$ cat config.mk
export PLATFORM = ihp-sg13g2
export DESIGN_NAME = alu_mc_flat
export DESIGN_NICKNAME = d
export VERILOG_FILES = /design/src/rtl/alu_mc_if.sv /design/src/rtl/alu_mc.sv /design/src/flat_wrapper.sv
export SDC_FILE = /design/constraint.sdc
export NUM_CORES = 1
export LEC_CHECK = 0
export ABC_AREA = 0
export BUFFER_PORTS_ARGS = -buffer_cell sg13g2_buf_2
export CAP_MARGIN = 10
export CORE_ASPECT_RATIO = 0.5
export CORE_MARGIN = 25
export CORE_UTILIZATION = 55
export CTS_CLUSTER_SIZE = 4
export DETAILED_ROUTE_END_ITERATION = 10
export PLACE_DENSITY_LB_ADDON = 0.3
export SYNTH_ARGS = -nofsm -noshare
export SYNTH_HDL_FRONTEND = slang
export SYNTH_SLANG_ARGS = --single-unit
$ cat constraint.sdc
create_clock -name clock -period 4.7 [get_ports clock]
set_input_delay 0.235 -clock clock [delete_from_list [all_inputs] [get_ports clock]]
set_output_delay 0.235 -clock clock [all_outputs]
set_load 0.03 [all_outputs]
$ cat src/rtl/alu_mc_if.sv
// Operand/result bus of the multi-cycle ALU: launch controls toward the ALU,
// registered result, handshake and status flags back to the requester.
interface alu_mc_if #(
  parameter int WIDTH = 8
) ();
  logic [WIDTH-1:0] a;
  logic [WIDTH-1:0] b;
  logic [3:0]       op;
  logic             start;
  logic             en_flag;
  logic [WIDTH-1:0] result;
  logic [WIDTH-1:0] result_hi;
  logic             busy;
  logic             done;
  logic             zero;
  logic             carry;
  logic             negative;
  logic             overflow;

  modport master (
    output a, b, op, start, en_flag,
    input  result, result_hi, busy, done, zero, carry, negative, overflow
  );

  modport slave (
    input  a, b, op, start, en_flag,
    output result, result_hi, busy, done, zero, carry, negative, overflow
  );
endinterface

$ cat src/rtl/alu_mc.sv
// Multi-cycle ALU: single-cycle add/sub/logic/shift ops plus a WIDTH-cycle
// unsigned shift-add multiply, registered result and zero/carry/negative/
// overflow status flags. Carry feeds back into ADC/SBC for multi-word math.
module alu_mc #(
  parameter int WIDTH = 8
) (
  input  logic    clock,
  input  logic    reset_n,
  alu_mc_if.slave bus
);

  localparam int CW = $clog2(WIDTH + 1);

  typedef enum logic {
    S_IDLE,
    S_MUL
  } state_e;

  typedef enum logic [3:0] {
    OP_ADD = 4'd0,
    OP_SUB = 4'd1,
    OP_ADC = 4'd2,
    OP_SBC = 4'd3,
    OP_AND = 4'd4,
    OP_OR  = 4'd5,
    OP_XOR = 4'd6,
    OP_SHL = 4'd7,
    OP_SHR = 4'd8,
    OP_MUL = 4'd9
  } op_e;

  state_e             state_q, state_d;
  logic [CW-1:0]      cnt_q, cnt_d;
  logic [2*WIDTH-1:0] mcand_q, mcand_d;
  logic [WIDTH-1:0]   mplier_q, mplier_d;
  logic [2*WIDTH-1:0] prod_q, prod_d;
  logic               men_q, men_d;
  logic [WIDTH-1:0]   result_q, result_d;
  logic [WIDTH-1:0]   hi_q, hi_d;
  logic               done_q, done_d;
  logic               zero_q, zero_d;
  logic               carry_q, carry_d;
  logic               neg_q, neg_d;
  logic               ovf_q, ovf_d;

  logic [WIDTH-1:0]   add_b;
  logic               add_cin;
  logic [WIDTH:0]     add_sum;
  logic               add_v;
  logic [WIDTH-1:0]   alu_res;
  logic               alu_c;
  logic               alu_v;
  logic [2*WIDTH-1:0] step_prod;

  // State and datapath registers; reset aborts any multiply in flight
  always_ff @(posedge clock or negedge reset_n) begin
    if (!reset_n) begin
      state_q  <= S_IDLE;
      cnt_q    <= '0;
      mcand_q  <= '0;
      mplier_q <= '0;
      prod_q   <= '0;
      men_q    <= 1'b0;
      result_q <= '0;
      hi_q     <= '0;
      done_q   <= 1'b0;
      zero_q   <= 1'b0;
      carry_q  <= 1'b0;
      neg_q    <= 1'b0;
      ovf_q    <= 1'b0;
    end else begin
      state_q  <= state_d;
      cnt_q    <= cnt_d;
      mcand_q  <= mcand_d;
      mplier_q <= mplier_d;
      prod_q   <= prod_d;
      men_q    <= men_d;
      result_q <= result_d;
      hi_q     <= hi_d;
      done_q   <= done_d;
      zero_q   <= zero_d;
      carry_q  <= carry_d;
      neg_q    <= neg_d;
      ovf_q    <= ovf_d;
    end
  end

  // Next state: MUL is entered from an accepted start and left after the last iteration
  always_comb begin
    state_d = state_q;
    case (state_q)
      S_IDLE:  if (bus.start && (bus.op == OP_MUL)) state_d = S_MUL;
      S_MUL:   if (cnt_q <= CW'(1)) state_d = S_IDLE;
      default: state_d = S_IDLE;
    endcase
  end

  // Single-cycle ALU; SUB/SBC reuse the adder with inverted B
  always_comb begin
    add_b   = bus.b;
    add_cin = 1'b0;
    case (bus.op)
      OP_SUB:  begin add_b = ~bus.b; add_cin = 1'b1;    end
      OP_ADC:  begin add_b = bus.b;  add_cin = carry_q; end
      OP_SBC:  begin add_b = ~bus.b; add_cin = carry_q; end
      default: ;
    endcase
    add_sum = {1'b0, bus.a} + {1'b0, add_b} + {{WIDTH{1'b0}}, add_cin};
    add_v   = (bus.a[WIDTH-1] == add_b[WIDTH-1]) &&
              (add_sum[WIDTH-1] != bus.a[WIDTH-1]);

    alu_res = bus.a;
    alu_c   = 1'b0;
    alu_v   = 1'b0;
    case (bus.op)
      OP_ADD, OP_SUB, OP_ADC, OP_SBC: begin
        alu_res = add_sum[WIDTH-1:0];
        alu_c   = add_sum[WIDTH];
        alu_v   = add_v;
      end
      OP_AND:  alu_res = bus.a & bus.b;
      OP_OR:   alu_res = bus.a | bus.b;
      OP_XOR:  alu_res = bus.a ^ bus.b;
      OP_SHL: begin
        alu_res = {bus.a[WIDTH-2:0], 1'b0};
        alu_c   = bus.a[WIDTH-1];
      end
      OP_SHR: begin
        alu_res = {1'b0, bus.a[WIDTH-1:1]};
        alu_c   = bus.a[0];
      end
      default: alu_res = bus.a;
    endcase
  end

  // One shift-add step: accumulate the multiplicand when the multiplier LSB is set
  always_comb begin
    step_prod = prod_q + (mplier_q[0] ? mcand_q : '0);
  end

  // Output/datapath updates: launch, multiply iteration, result and flag writes
  always_comb begin
    cnt_d    = cnt_q;
    mcand_d  = mcand_q;
    mplier_d = mplier_q;
    prod_d   = prod_q;
    men_d    = men_q;
    result_d = result_q;
    hi_d     = hi_q;
    done_d   = 1'b0;
    zero_d   = zero_q;
    carry_d  = carry_q;
    neg_d    = neg_q;
    ovf_d    = ovf_q;
    case (state_q)
      S_IDLE: begin
        if (bus.start) begin
          if (bus.op == OP_MUL) begin
            mcand_d  = {{WIDTH{1'b0}}, bus.a};
            mplier_d = bus.b;
            prod_d   = '0;
            men_d    = bus.en_flag;
            cnt_d    = CW'(WIDTH);
          end else begin
            result_d = alu_res;
            hi_d     = '0;
            done_d   = 1'b1;
            if (bus.en_flag) begin
              zero_d  = (alu_res == '0);
              carry_d = alu_c;
              neg_d   = alu_res[WIDTH-1];
              ovf_d   = alu_v;
            end
          end
        end
      end
      S_MUL: begin
        prod_d   = step_prod;
        mcand_d  = mcand_q << 1;
        mplier_d = mplier_q >> 1;
        cnt_d    = cnt_q - CW'(1);
        if (cnt_q <= CW'(1)) begin
          result_d = step_prod[WIDTH-1:0];
          hi_d     = step_prod[2*WIDTH-1:WIDTH];
          done_d   = 1'b1;
          if (men_q) begin
            zero_d  = (step_prod == '0);
            carry_d = |step_prod[2*WIDTH-1:WIDTH];
            neg_d   = step_prod[WIDTH-1];
            ovf_d   = |step_prod[2*WIDTH-1:WIDTH];
          end
        end
      end
      default: ;
    endcase
  end

  assign bus.result    = result_q;
  assign bus.result_hi = hi_q;
  assign bus.busy      = (state_q == S_MUL);
  assign bus.done      = done_q;
  assign bus.zero      = zero_q;
  assign bus.carry     = carry_q;
  assign bus.negative  = neg_q;
  assign bus.overflow  = ovf_q;

endmodule
$ cat src/flat_wrapper.sv
// flat-port wrapper written by rule: the top's interface ports become plain ports
module alu_mc_flat 
#(
  parameter int WIDTH = 8
)
  (clock, reset_n, bus_a, bus_b, bus_op, bus_start, bus_en_flag, bus_result, bus_result_hi, bus_busy, bus_done, bus_zero, bus_carry, bus_negative, bus_overflow);
  alu_mc_if #(.WIDTH(WIDTH)) bus_i ();
  input  logic clock;
  input  logic reset_n;
  input wire logic [$bits(bus_i.a)-1:0] bus_a;
  input wire logic [$bits(bus_i.b)-1:0] bus_b;
  input wire logic [$bits(bus_i.op)-1:0] bus_op;
  input wire logic [$bits(bus_i.start)-1:0] bus_start;
  input wire logic [$bits(bus_i.en_flag)-1:0] bus_en_flag;
  output wire logic [$bits(bus_i.result)-1:0] bus_result;
  output wire logic [$bits(bus_i.result_hi)-1:0] bus_result_hi;
  output wire logic [$bits(bus_i.busy)-1:0] bus_busy;
  output wire logic [$bits(bus_i.done)-1:0] bus_done;
  output wire logic [$bits(bus_i.zero)-1:0] bus_zero;
  output wire logic [$bits(bus_i.carry)-1:0] bus_carry;
  output wire logic [$bits(bus_i.negative)-1:0] bus_negative;
  output wire logic [$bits(bus_i.overflow)-1:0] bus_overflow;
  assign bus_i.a = bus_a;
  assign bus_i.b = bus_b;
  assign bus_i.op = bus_op;
  assign bus_i.start = bus_start;
  assign bus_i.en_flag = bus_en_flag;
  assign bus_result = bus_i.result;
  assign bus_result_hi = bus_i.result_hi;
  assign bus_busy = bus_i.busy;
  assign bus_done = bus_i.done;
  assign bus_zero = bus_i.zero;
  assign bus_carry = bus_i.carry;
  assign bus_negative = bus_i.negative;
  assign bus_overflow = bus_i.overflow;
  alu_mc #(.WIDTH(WIDTH)) u_core (.clock(clock), .reset_n(reset_n), .bus(bus_i));
endmodule
$ cat ihp-sg13g2_excerpts/config.mk
# Excerpt of ihp-sg13g2/config.mk
# A value set with ?= is a default, which the design's own settings replace.
export DONT_USE_CELLS += \
sg13g2_lgcp_1 \
sg13g2_sighold \
sg13g2_slgcp_1 \
sg13g2_dfrbp_2
export IO_PLACER_V ?= Metal2
export IO_PLACER_H ?= Metal3
export CORE_MARGIN ?= 17.5
export PLACE_DENSITY ?= 0.65
export MIN_ROUTING_LAYER    ?= Metal2
export MAX_ROUTING_LAYER    ?= Metal5
$ cat ihp-sg13g2_excerpts/tech.lef
# Excerpt of ihp-sg13g2/lef/sg13g2_tech.lef
LAYER Metal2
  TYPE ROUTING ;
  DIRECTION VERTICAL ;
  PITCH 0.48 ;
  WIDTH 0.20 ;
END Metal2
LAYER Metal3
  TYPE ROUTING ;
  DIRECTION HORIZONTAL ;
  PITCH 0.42 ;
  WIDTH 0.20 ;
END Metal3
LAYER Metal4
  TYPE ROUTING ;
  DIRECTION VERTICAL ;
  PITCH 0.48 ;
  WIDTH 0.20 ;
END Metal4
LAYER Metal5
  TYPE ROUTING ;
  DIRECTION HORIZONTAL ;
  PITCH 0.42 ;
  WIDTH 0.20 ;
END Metal5
# Excerpt of ihp-sg13g2/lef/sg13g2_stdcell.lef
SITE CoreSite
  CLASS CORE ;
  SIZE 0.48 BY 3.78 ;
END CoreSite
$ cat ihp-sg13g2_excerpts/setRC.tcl
# Excerpt of ihp-sg13g2/setRC.tcl
# Resistance in kohm and capacitance in pF, per um of wire. Final timing uses extracted values instead.
set_layer_rc -layer Metal2 -resistance 2.53519E-03 -capacitance 1.69121E-04
set_layer_rc -layer Metal3 -resistance 1.54329E-03 -capacitance 1.82832E-04
set_layer_rc -layer Metal4 -resistance 6.31424E-04 -capacitance 1.66454E-04
set_layer_rc -layer Metal5 -resistance 6.84051E-04 -capacitance 8.57431E-05
set_wire_rc -signal -resistance 2.07259E-03 -capacitance 1.73072E-04
set_wire_rc -clock -resistance 2.48603E-03 -capacitance 1.44812E-04
$ cat ihp-sg13g2_excerpts/cells.lib
/* An excerpt, not the whole library; the values are those that the flow read. Cells: for some kinds
   of gate, the type with the most total area after synthesis of run 1. Some cells of the worst
   setup path after layout of run 1 are included. Delay tables are given for some arcs of that path.
   Other cells, attributes and tables are omitted. */
/* ihp-sg13g2/lib/sg13g2_stdcell_typ_1p20V_25C.lib */
library (sg13g2_stdcell_typ_1p20V_25C) {
  delay_model : table_lookup;
  capacitive_load_unit (1,pf);
  leakage_power_unit : "1pW";
  time_unit : "1ns";
  voltage_unit : "1V";
  nom_temperature : 25;
  nom_voltage : 1.2;
  operating_conditions (sg13g2_stdcell_typ_1p20V_25C) {
    process : 1;
    temperature : 25;
    voltage : 1.2;
  }
  lu_table_template (TIMING_DELAY_7x7ds1) {
    variable_1 : input_net_transition;
    variable_2 : total_output_net_capacitance;
  }
  cell (sg13g2_a21oi_1) {
    area : 9.072;
    cell_leakage_power : 114.477;
    pin (Y) {
      direction : "output";
      function : "!((A1*A2)+B1)";
      max_capacitance : 0.3;
    }
    pin (A1) {
      direction : "input";
      capacitance : 0.00301392;
      rise_capacitance : 0.00298592;
      fall_capacitance : 0.00304192;
    }
    pin (A2) {
      direction : "input";
      capacitance : 0.00304949;
      rise_capacitance : 0.00309582;
      fall_capacitance : 0.00300316;
    }
    pin (B1) {
      direction : "input";
      capacitance : 0.00287829;
      rise_capacitance : 0.0029488;
      fall_capacitance : 0.00280779;
    }
  }
  cell (sg13g2_buf_1) {
    area : 7.2576;
    pin (X) {
      direction : "output";
      function : "A";
      max_capacitance : 0.3;
      timing () {
        related_pin : "A";
        timing_sense : positive_unate;
        timing_type : combinational;
        cell_rise (TIMING_DELAY_7x7ds1) {
          index_1 ("0.0186, 0.0966, 0.174, 0.3294, 0.6408, 1.263, 2.5074");
          index_2 ("0.001, 0.0234, 0.039, 0.0648, 0.108, 0.18, 0.3");
          values ( \
            "0.0497009, 0.115315, 0.158891, 0.230819, 0.350969, 0.551218, 0.884669", \
            "0.0829743, 0.149228, 0.192875, 0.26469, 0.385024, 0.585176, 0.91895", \
            "0.103788, 0.170779, 0.214343, 0.286279, 0.406452, 0.606907, 0.940268", \
            "0.132908, 0.202704, 0.246186, 0.317797, 0.437829, 0.63809, 0.971759", \
            "0.172056, 0.249008, 0.292117, 0.363637, 0.483223, 0.683356, 1.01661", \
            "0.224761, 0.315172, 0.358203, 0.429152, 0.5489, 0.747993, 1.08054", \
            "0.295565, 0.406667, 0.45348, 0.525325, 0.64542, 0.845755, 1.1786" \
          );
        }
      }
    }
    pin (A) {
      direction : "input";
      capacitance : 0.00226339;
      rise_capacitance : 0.00229273;
      fall_capacitance : 0.00223405;
    }
  }
  cell (sg13g2_dfrbpq_1) {
    area : 48.9888;
    cell_leakage_power : 510.516;
    pin (Q) {
      direction : "output";
      function : "IQ";
      max_capacitance : 0.3;
    }
    pin (CLK) {
      direction : "input";
      capacitance : 0.00276968;
      rise_capacitance : 0.00296935;
      fall_capacitance : 0.00253673;
    }
    pin (D) {
      direction : "input";
      capacitance : 0.00141962;
      rise_capacitance : 0.00140953;
      fall_capacitance : 0.00142972;
    }
    pin (RESET_B) {
      direction : "input";
      capacitance : 0.00508666;
      rise_capacitance : 0.00509659;
      fall_capacitance : 0.00507838;
    }
    ff (IQ,IQN) {
      clear : "RESET_B'";
      clocked_on : "CLK";
      next_state : "D";
    }
  }
  cell (sg13g2_nand2_1) {
    area : 7.2576;
    cell_leakage_power : 81.2456;
    pin (Y) {
      direction : "output";
      function : "!(A*B)";
      max_capacitance : 0.3;
    }
    pin (A) {
      direction : "input";
      capacitance : 0.00288593;
      rise_capacitance : 0.00292764;
      fall_capacitance : 0.00284422;
    }
    pin (B) {
      direction : "input";
      capacitance : 0.00297812;
      rise_capacitance : 0.00309603;
      fall_capacitance : 0.0028602;
    }
  }
  cell (sg13g2_o21ai_1) {
    area : 9.072;
    cell_leakage_power : 126.64;
    pin (Y) {
      direction : "output";
      function : "!((A1+A2)*B1)";
      max_capacitance : 0.3;
      timing () {
        related_pin : "A2";
        timing_sense : negative_unate;
        timing_type : combinational;
        cell_rise (TIMING_DELAY_7x7ds1) {
          index_1 ("0.0186, 0.0966, 0.174, 0.3294, 0.6408, 1.263, 2.5074");
          index_2 ("0.001, 0.0234, 0.039, 0.0648, 0.108, 0.18, 0.3");
          values ( \
            "0.0584838, 0.216364, 0.323736, 0.501108, 0.797254, 1.29094, 2.11355", \
            "0.0878974, 0.251992, 0.359716, 0.537206, 0.834034, 1.32767, 2.1505", \
            "0.108542, 0.286795, 0.394957, 0.572486, 0.869307, 1.3633, 2.186", \
            "0.138326, 0.351492, 0.466028, 0.646014, 0.942668, 1.43697, 2.25916", \
            "0.182284, 0.454787, 0.590403, 0.787454, 1.09313, 1.58775, 2.4096", \
            "0.246029, 0.602823, 0.773941, 1.01491, 1.36082, 1.8818, 2.7062", \
            "0.341258, 0.812032, 1.03885, 1.34698, 1.78162, 2.39048, 3.28783" \
          );
        }
      }
    }
    pin (A1) {
      direction : "input";
      capacitance : 0.00337155;
      rise_capacitance : 0.00346418;
      fall_capacitance : 0.00327892;
    }
    pin (A2) {
      direction : "input";
      capacitance : 0.0033406;
      rise_capacitance : 0.00352754;
      fall_capacitance : 0.00315366;
    }
    pin (B1) {
      direction : "input";
      capacitance : 0.00320963;
      rise_capacitance : 0.00329962;
      fall_capacitance : 0.00311964;
    }
  }
  cell (sg13g2_xnor2_1) {
    area : 14.5152;
    cell_leakage_power : 194.767;
    pin (Y) {
      direction : "output";
      function : "!(A^B)";
      max_capacitance : 0.3;
    }
    pin (A) {
      direction : "input";
      capacitance : 0.00562179;
      rise_capacitance : 0.00565498;
      fall_capacitance : 0.0055886;
    }
    pin (B) {
      direction : "input";
      capacitance : 0.00508831;
      rise_capacitance : 0.00510961;
      fall_capacitance : 0.00506701;
    }
  }
}
### Cells and area after synthesis of run 1, for the excerpt's cell types

Instances and area:

| cell | count | area (um^2) |
|---|---|---|
| dfrbpq_1 | 67 | 3,282.2 |
| o21ai_1 | 103 | 934.4 |
| nand2_1 | 103 | 747.5 |
| a21oi_1 | 73 | 662.3 |
| xnor2_1 | 41 | 595.1 |
| buf_1 | 55 | 399.2 |
| other types (29) | 375 | 3,820.3 |
| total | 817 | 10,441.0 |

### Slew, load and delay along the final worst setup path of run 1

Loads are pin plus wire capacitance. Wire resistance can move a delay away from a plain table lookup.

| launch | value |
|---|---|
| path type | reg-to-reg |
| clock arrival at the launching flip-flop | 0.2918 ns |

Arc by arc:

| cell | pins | edges | input wire delay (ns) | input transition (ns) | fanout | load capacitance (pF) | cell delay (ns) | output arrival (ns) |
|---|---|---|---|---|---|---|---|---|
| dfrbpq_1 | CLK to Q | rise to rise | 0.0000 | 0.0267 | 7 | 0.0307 | 0.2455 | 0.5373 |
| buf_1 | A to X | rise to rise | 0.0004 | 0.1302 | 8 | 0.0340 | 0.1880 | 0.7257 |
| inv_1 | A to Y | rise to fall | 0.0006 | 0.1445 | 6 | 0.0382 | 0.1783 | 0.9045 |
| o21ai_1 | A1 to Y | fall to rise | 0.0002 | 0.1406 | 7 | 0.0318 | 0.3294 | 1.2342 |
| a21oi_1 | A1 to Y | rise to fall | 0.0002 | 0.3369 | 4 | 0.0193 | 0.2442 | 1.4787 |
| o21ai_1 | A2 to Y | fall to rise | 0.0002 | 0.1872 | 7 | 0.0350 | 0.3727 | 1.8515 |
| or4_1 | C to X | rise to rise | 0.0005 | 0.3713 | 1 | 0.0036 | 0.1819 | 2.0339 |
| nand4_1 | B to Y | rise to fall | 0.0000 | 0.0371 | 1 | 0.0037 | 0.0990 | 2.1329 |
| or4_1 | B to X | fall to fall | 0.0000 | 0.0842 | 1 | 0.0054 | 0.2206 | 2.3535 |
| or4_1 | D to X | fall to fall | 0.0001 | 0.0483 | 3 | 0.0266 | 0.2454 | 2.5990 |
| o21ai_1 | A1 to Y | fall to rise | 0.0009 | 0.1136 | 1 | 0.0053 | 0.1307 | 2.7306 |
| a21o_1 | B1 to X | rise to rise | 0.0001 | 0.0950 | 1 | 0.0022 | 0.0899 | 2.8206 |

| end of the path | value |
|---|---|
| arrival time | 2.8206 ns |
| data required time | 4.8692 ns |
| path slack | 2.0486 ns |

==> reports/metrics.cfg, run 1 <==
[outcome]
status = finished with violations
violations = max-fanout violations

[routing]
vias_per_cell = 6.69
antenna_left = 0
vias = 5906
routed_wirelength_um = 22900
drc = 0
first_iter_violations = 544
drt_pass1_iterations = 4
routedWlPerCell_um = 25.9

[global_route]
antenna_found_initial = 0
grt_max_degree = 17
grt_overflow = 0
globalRouteTotalUtil = 0.0830
grt_pass1_vias = 5758
grt_pass1_wl_um = 36400

[clock_tree]
cts.sinks = 67
cts_setup_buffers = 0
cts_resized = 0
ctsHoldBuffers = 0
cts_buffers = 17
cts_root_buffer = buf_8
insertion_delay_ns = 0.30
clk_path_buf_depth = 2
cts_tree = built
h-tree-depth = 4
clk_pin_slew_ns = 0.03

[die]
taps = 0
die_w_um = 245
ios = 46
core_area_mm2 = 0.0184
rows = 25
die_y_um = 147
start_util = 0.568
dieArea_mm2 = 0.0361

[setup_path]
rrSetupSlack_ns = 2.05
path_class = reg2reg
critical_path_buf_inv_count = 2
slowest_stage = o21ai_1
critPathLaunch = u_core.mplier_q[0]
crit_end = u_core.bus.zero
timing.rr.start = u_core.mplier_q[0]
end_kind = register
worstPathCellList = buf_1 -> inv_1 -> o21ai_1 -> a21oi_1 -> o21ai_1 -> or4_1 -> nand4_1 -> or4_1 -> or4_1 -> o21ai_1 -> a21o_1
cp.arrival_ns = 2.82
cp-start-kind = register
max_stage_delay_ns = 0.37
critPathTopFamily = compound AO/OA/AOI/OAI gates
timing.reg2reg.worst_path_depth = 11
required_ns = 4.87
cp_num_cells = 11
rr_endpoint = u_core.bus.zero
critPathMaxFanout = 8

[synth]
synth_ff_type = dfrbpq_1
synthesis.nets = 841
seq_area_frac_synth = 0.314
netlist_area_mm2 = 0.0104
netlist_instances = 817
synth_area_per_cell_um2 = 12.8
yosys_warnings = 1
synth_largest_area_cell = dfrbpq_1
ys_types = 35
ys_ff_latch = 67
synthTopCellsByArea = dfrbpq_1 (31%), o21ai_1 (8.9%), nand2_1 (7.2%)
synth_top_area_frac = 0.314

[pwr]
p_clk_frac = 0.261
intPower_uw = 1900
power_switching_uw = 894
ir_drop_mv = 3.53
p_leak_uw = 0.489
seq_power_share = 0.421
combPwrFrac = 0.318
swShare = 0.319
powerDensity_mw_per_mm2 = 244

[timing]
setup_viol_count_final = 0
max_freq_ghz = 0.377
worstMarginPinSlew_ns = 0.623
maxSlewViolCount = 0
rsz0062_at_grt = no
maxSlewHeadroom = 0.751
fin_skew_ns = 0.0148
fanout_violations = 1
finalCritPeriodShare = 0.564
finalHoldViolCount = 0
timing.setup.tns_ns = 0
period_minus_slack_ns = 2.65

[flow_run]
cap_violations = 0

[placement]
dpl.hpwl_um = 17700
gp_congestion = 0.513
dp_cells = 853
io_buffers = 45

[finish]
diodes = 0
final_cell_mix = nand2_1 (103), o21ai_1 (103), buf_1 (75)
drive_gt1_frac = 0.0781
nNetsFinal = 896
area_delta_synth_final_pct = 9.92
stdcell_count = 883

[min_path]
hold_path_class = in2async

## registers in the layout, indices dropped and copies added, names as in the netlist
signal and cells:
u_core.bus.overflow 1, u_core.bus.busy 1, u_core.bus.carry 1, u_core.bus.result 8, u_core.bus.zero 1, u_core.men_q 1, u_core.cnt_q 4, u_core.bus.result_hi 8
u_core.mcand_q 16, u_core.mplier_q 8, u_core.bus.done 1, u_core.bus.negative 1, u_core.prod_q 16
## synthesized netlist by cell type, types with 2 or more instances
library cell and count:
a22oi_1 22, a21o_1 21, and3_1 7, a221oi_1 22, buf_4 7, nor3_1 30
buf_1 55, nand2_1 103, o21ai_1 103, or3_1 4, and2_1 25, nor4_1 6
mux2_1 14, or2_1 7, nor2_2 2, nor2_1 56, xor2_1 14, nand2b_1 14
nand3b_1 2, a21oi_1 73, buf_2 21, xnor2_1 41, nand4_1 14, dfrbpq_1 67
or4_1 6, nor2b_1 13, inv_1 39, nand3_1 22
## stage by stage
step                worst slack [ns]  cell area [µm²]  hold slack, ns  total power (µW)  utilization
floorplan                       2.67            10400           0.268              1810            -
global placement                2.17            10700           0.273              2030        0.580
detailed placement              2.17            10700           0.276              2060        0.580
CTS                             2.11            11500           0.145              2800        0.625
global route                    1.83            11500           0.147              2950        0.625
finish                          2.05            11500           0.157              2800        0.625
## logic make-up after synthesis
| kind of cell | count (synthesis) | share of synthesized area |
|---|---|---|
| xor gates and xnor gates | 55 | 0.0765 |
| DFF | 67 | 0.314 |
| and+or+nand+nor | 316 | 0.261 |
| buffers and inverters | 124 | 0.0916 |
| muxes | 14 | 0.0243 |
| AOI/OAI and AO/OA | 241 | 0.232 |
## worst min-delay path by stage
stage                               startpoint  cells past startpoint  slack [ns]                   end
after CTS                              reset_n                      1        0.15          u_core.men_q
after detailed placement  u_core.bus.result[7]                      2        0.28  u_core.bus.result[7]
final                                  reset_n                      1        0.16   u_core.bus.negative
after floorplan             u_core.mplier_q[7]                      2        0.27    u_core.mplier_q[6]
after global routing                   reset_n                      1        0.15   u_core.bus.negative
after global placement     u_core.bus.negative                      2        0.27   u_core.bus.negative
## per-layer routing
layer / track usage / part of all wire / wire (µm) / vias up
Metal2: 0.211 / 0.51 / 11700 / 2688
Metal1: - / - / - / 2993
Metal3: 0.128 / 0.43 / 9930 / 221
Metal4: 0.00352 / 0.056 / 1270 / 4
Metal5: 0 / 0.00061 / 14 / -
## area by class of cell
class	count	area, µm²
Multi-Input combinational cell	626	6200
Inverter	40	220
Fill cell	1000	6890
Sequential cell	67	3280
Clock buffer	17	749
Timing Repair Buffer	120	953
Clock inverter	13	70.8
## power by group through the flow
stage / registers (µW) / logic, µW / clock network, µW
finish: 1180 / 889 / 731
CTS: 1180 / 887 / 740
detailed placement: 1180 / 880 / 0
global route: 1200 / 986 / 767
floorplan: 1180 / 633 / 0
global placement: 1180 / 855 / 0
Note: power is estimated with default switching activity, not from simulation.
==> run 2, diff against run 1 <==
==> constraint.sdc (replaced) <==
create_clock -name clock -period 2.7 [get_ports clock]
set_input_delay 0.135 -clock clock [delete_from_list [all_inputs] [get_ports clock]]
set_output_delay 0.135 -clock clock [all_outputs]
set_load 0.03 [all_outputs]
==> run 2 against run 1 <==
Clock power grew 72%. Register-to-register slack lost 1.7 ns. Critical endpoint unchanged. Clock skew shrank 0.0067 ns. Cell count grew 0.57%. Die area is the same. Hold slack lost 0.10 ns. The run still ends with max-fanout violations unresolved. Power grew 74%. Wire length shrank 0.73%. Fmax grew 11%. Final area grew 0.32%.
==> reports/metrics.cfg, run 2 (synthesis gave the netlist of run 1 again) <==
[global_route]
grt_pass1_vias = 5830
grt_max_degree = 17
grt_overflow = 0
antenna_found_initial = 0
globalRouteTotalUtil = 0.0842
grt_pass1_wl_um = 37000

[timing]
period_minus_slack_ns = 2.39
rsz0062_at_grt = no
maxSlewHeadroom = 0.842
finalHoldViolCount = 0
fin_skew_ns = 0.00804
finalCritPeriodShare = 0.885
fanout_violations = 1
maxSlewViolCount = 0
timing.setup.tns_ns = 0
max_freq_ghz = 0.419
worstMarginPinSlew_ns = 0.397
setup_viol_count_final = 0

[setup_path]
end_kind = register
max_stage_delay_ns = 0.33
critPathTopFamily = compound AO/OA/AOI/OAI gates
path_class = reg2reg
critical_path_buf_inv_count = 1
critPathLaunch = u_core.mplier_q[0]
cp-start-kind = register
timing.rr.start = u_core.mplier_q[0]
critPathMaxFanout = 8
slowest_stage = a221oi_1
worstPathCellList = buf_1 -> and3_1 -> o21ai_1 -> a21oi_1 -> a21o_1 -> a221oi_1 -> nor2_2 -> a221oi_1 -> xnor2_1 -> or4_1 -> o21ai_1 -> a21o_1
cp.arrival_ns = 2.56
required_ns = 2.87

[finish]
area_delta_synth_final_pct = 10.3
nNetsFinal = 901
regArea_mm2 = 0.00328
fin_area_mm2 = 0.0115
multiInputGateArea_mm2 = 0.00620
nFillCells = 1001
largestRegisters = u_core.mcand_q x16, u_core.prod_q x16
diodes = 0
drive_gt1_frac = 0.0777
stdcell_count = 888
final_cell_mix = nand2_1 (103), o21ai_1 (103), buf_1 (80)

[placement]
place_area_mm2 = 0.0107
gp_congestion = 0.491
dp_cells = 858
io_buffers = 45
dpl.hpwl_um = 17800

[flow_run]
cap_violations = 0

[routing]
vias = 6006
drt_pass1_iterations = 5
vias_per_cell = 6.76
routedWlPerCell_um = 25.6
routed_wirelength_um = 22700
wl_metal4_um = 1300
wl_metal3_um = 9750
antenna_left = 0
wl_metal2_um = 11600
first_iter_violations = 498
drc = 0

[clock_tree]
cts_tree = built
insertion_delay_ns = 0.29
ctsHoldBuffers = 0
cts_root_buffer = buf_8
cts.sinks = 67
cts_buffers = 17
cts_resized = 0
cts_setup_buffers = 0
h-tree-depth = 4
clk_pin_slew_ns = 0.03
clk_path_buf_depth = 2

[die]
die_y_um = 147
taps = 0
start_util = 0.568
core_area_mm2 = 0.0184
die_w_um = 245
dieArea_mm2 = 0.0361
rows = 25
ios = 46

[pwr]
p_leak_uw = 0.488
ir_drop_mv = 7.00
powerDensity_mw_per_mm2 = 422

[min_path]
min_from = bus_en_flag
hold_path_class = in2reg

[outcome]
status = finished with violations
violations = max-fanout violations

run 2: layer usage:
| metal | vias up | track usage | share of wire |
|---|---|---|---|
| Metal1 | 2987 | - | - |
| Metal2 | 2749 | 0.218 | 0.51 |
| Metal3 | 268 | 0.128 | 0.43 |
| Metal5 | - | 0 | 0.00031 |
| Metal4 | 2 | 0.00170 | 0.057 |
run 2: worst register-to-register path, stage by stage, from the launching register on:
cell	delay [ns]
dfrbpq_1	0.24
buf_1	0.16
and3_1	0.12
o21ai_1	0.10
a21oi_1	0.11
a21o_1	0.14
a221oi_1	0.33
nor2_2	0.16
a221oi_1	0.22
xnor2_1	0.18
or4_1	0.31
o21ai_1	0.12
a21o_1	0.09
run 2: path summary, 6_finish.rpt:
path                                   endpoint  slack, ns  cells past startpoint
max reg2reg                     u_core.bus.zero       0.31                     12
min reg2reg                u_core.bus.result[1]       0.28                      2
min                                u_core.men_q       0.05                      2
max in group asynchronous       u_core.cnt_q[1]       1.92                      4
min in group asynchronous     u_core.mcand_q[1]       0.07                      1
max                             u_core.bus.zero       0.31                     12
run 2: report_power, final:
group	switching [µW]	total [µW]	internal, µW
sequential	212	2050	1840
combinational	967	1550	582
clock	365	1260	899
run 2: per-stage QoR:
step	hold WS, ns	util	worst slack [ns]	total power [µW]
after global routing	0.0285	0.627	0.153	5130
after detailed placement	0.276	0.582	0.367	3580
after CTS	0.0386	0.627	0.339	4870
after floorplan	0.232	-	0.770	3150
final	0.0524	0.627	0.311	4860
after global placement	0.270	0.582	0.436	3540
run 2: cell type report:
class	count	area share
clock inverters	13	0.00615
multi-input cells	626	0.539
repair buffers	125	0.0859
inverters	40	0.0191
flip-flops and latches	67	0.285
clock buffers	17	0.0651
==> run 3, diff against run 2 <==
--- a/config.mk
+++ b/config.mk
@@ -9,11 +9,11 @@
 export BUFFER_PORTS_ARGS = -buffer_cell sg13g2_buf_2
 export CAP_MARGIN = 10
 export CORE_ASPECT_RATIO = 0.5
-export CORE_MARGIN = 25
+export CORE_MARGIN = 35
 export CORE_UTILIZATION = 55
 export CTS_CLUSTER_SIZE = 4
 export DETAILED_ROUTE_END_ITERATION = 10
-export PLACE_DENSITY_LB_ADDON = 0.3
+export PLACE_DENSITY = 0.74
 export SYNTH_ARGS = -nofsm -noshare
 export SYNTH_HDL_FRONTEND = slang
 export SYNTH_SLANG_ARGS = --single-unit
==> run 3 against run 2 <==
Clock power about the same. Power about the same. Critical path type unchanged. First-iteration DRC count decreased by 14%. Wire length increased by 2.2%. Die area increased by 23%. Clock-buffer cell count unchanged. Largest cell class unchanged. Non-clock buffer count decreased by 3. Combinational power about the same. Critical endpoint is now u_core.bus.carry. Final area decreased by 0.16%. Register-to-register slack got worse by 0.06 ns. Sequential share of layout area about the same. Flip-flop and latch count unchanged. The flow still finishes with violations (max-fanout violations).
==> reports/metrics.cfg, run 3 (synthesis gave the netlist of run 1 again) <==
[timing]
finalHoldViolCount = 0
fanout_violations = 1
period_minus_slack_ns = 2.44
worstMarginPinSlew_ns = 0.388
maxSlewViolCount = 0
maxSlewHeadroom = 0.845
rsz0062_at_grt = no
fin_skew_ns = 0.00384
finalCritPeriodShare = 0.905
layout_setup_ws_ns = 0.255
timing.setup.tns_ns = 0
setup_viol_count_final = 0
max_freq_ghz = 0.409

[finish]
fin_util = 0.626
nFillCells = 970
fin_area_mm2 = 0.0115
nNetsFinal = 898
diodes = 0
drive_gt1_frac = 0.0802
final_cell_mix = nand2_1 (103), o21ai_1 (103), buf_1 (75)
area_delta_synth_final_pct = 10.1
largestRegisters = u_core.mcand_q x16, u_core.prod_q x16

[placement]
place_ws_ns = 0.290
gp_congestion = 0.481
place_area_mm2 = 0.0107
dpl.hpwl_um = 18200
io_buffers = 45

[setup_path]
required_ns = 2.86
timing.rr.start = u_core.mcand_q[6]
max_stage_delay_ns = 0.34
crit_path_frequent_cell = or4_1
slowest_stage = o21ai_1
critPathLaunch = u_core.mcand_q[6]
critical_path_buf_inv_count = 1
critPathMaxFanout = 7
worstPathCellList = buf_1 -> nor2b_1 -> a22oi_1 -> o21ai_1 -> a21oi_1 -> o21ai_1 -> or4_1 -> nand4_1 -> or4_1 -> or4_1 -> nor3_1 -> a221oi_1
end_kind = register
cp.arrival_ns = 2.60
cp-start-kind = register
critPathTopFamily = simple AND/OR/NAND/NOR gates
path_class = reg2reg

[global_route]
grt_max_degree = 17
globalRouteTotalUtil = 0.0680
antenna_found_initial = 0
grt_pass1_wl_um = 36600
grt_pass1_vias = 5754
grt_overflow = 0

[pwr]
p_leak_uw = 0.494
powerDensity_mw_per_mm2 = 423
ir_drop_mv = 4.71
power.total_uw = 4860

[clock_tree]
ctsHoldBuffers = 0
h-tree-depth = 4
cts_setup_buffers = 0
cts_buffers = 17
clk_path_buf_depth = 2
cts.sinks = 67
insertion_delay_ns = 0.29
clk_pin_slew_ns = 0.03
cts_tree = built
cts_root_buffer = buf_8
cts_resized = 0

[die]
die_y_um = 167
taps = 0
ios = 46
start_util = 0.568
dieArea_mm2 = 0.0443
core_area_mm2 = 0.0184
die_w_um = 265
rows = 25

[routing]
vias_per_cell = 6.71
antenna_left = 0
drt_pass1_iterations = 4
first_iter_violations = 426
routed_wirelength_um = 23200
vias = 5936
routedWlPerCell_um = 26.2
drc = 0

[min_path]
hold_path_class = in2reg
min_from = bus_b[7]

[flow_run]
cap_violations = 0

[outcome]
status = finished with violations
violations = max-fanout violations

[run 3: cell types whose count changed in the layout (fill, tap and decap cells not counted)]
cell   before  now
buf_2      45   47
buf_1      80   75
[run 3: routing by layer]
metal	vias to the layer above	wire [µm]	global-route usage
Metal4	6	1450	0.00105
Metal3	259	9920	0.107
Metal1	2981	-	-
Metal5	-	43	0
Metal2	2690	11800	0.171
[run 3: cell type report]
class | instances | area (µm²) | area share
multi-input combinational | 626 | 6200 | 0.540
inverter | 40 | 220 | 0.0191
clock inverter | 13 | 70.8 | 0.00616
sequential | 67 | 3280 | 0.286
clock buffer | 17 | 749 | 0.0652
timing repair buffer | 122 | 971 | 0.0844
[run 3: final timing paths]
check	depth (start not counted)	slack [ns]	end
setup / recovery	12	0.26	u_core.bus.carry
hold / removal	3	0.07	u_core.mplier_q[7]
setup reg to reg	12	0.26	u_core.bus.carry
hold reg to reg	2	0.28	u_core.bus.result_hi[5]
max in group asynchronous	4	1.88	u_core.mplier_q[5]
min in group asynchronous	1	0.10	u_core.mcand_q[14]
[run 3: through the flow]
step | hold slack (ns) | cells
finish | 0.0731 | 885
global route | 0.0455 | 885
CTS | 0.0609 | 885
detailed placement | 0.276 | 855
global placement | 0.273 | 855
floorplan | 0.232 | 817
[run 3: where the power goes]
part / total, µW / internal [µW] / switching (µW)
clock: 1270 / 899 / 369
sequential: 2060 / 1840 / 224
combinational: 1530 / 579 / 952
total: 4860 / 3310 / 1540
[run 3: worst min-delay path: cells and delay by family]
kind	cells	cell delay (ns)
compound gates	1	0.05
buf+inv	1	0.09
simple gates	1	0.04
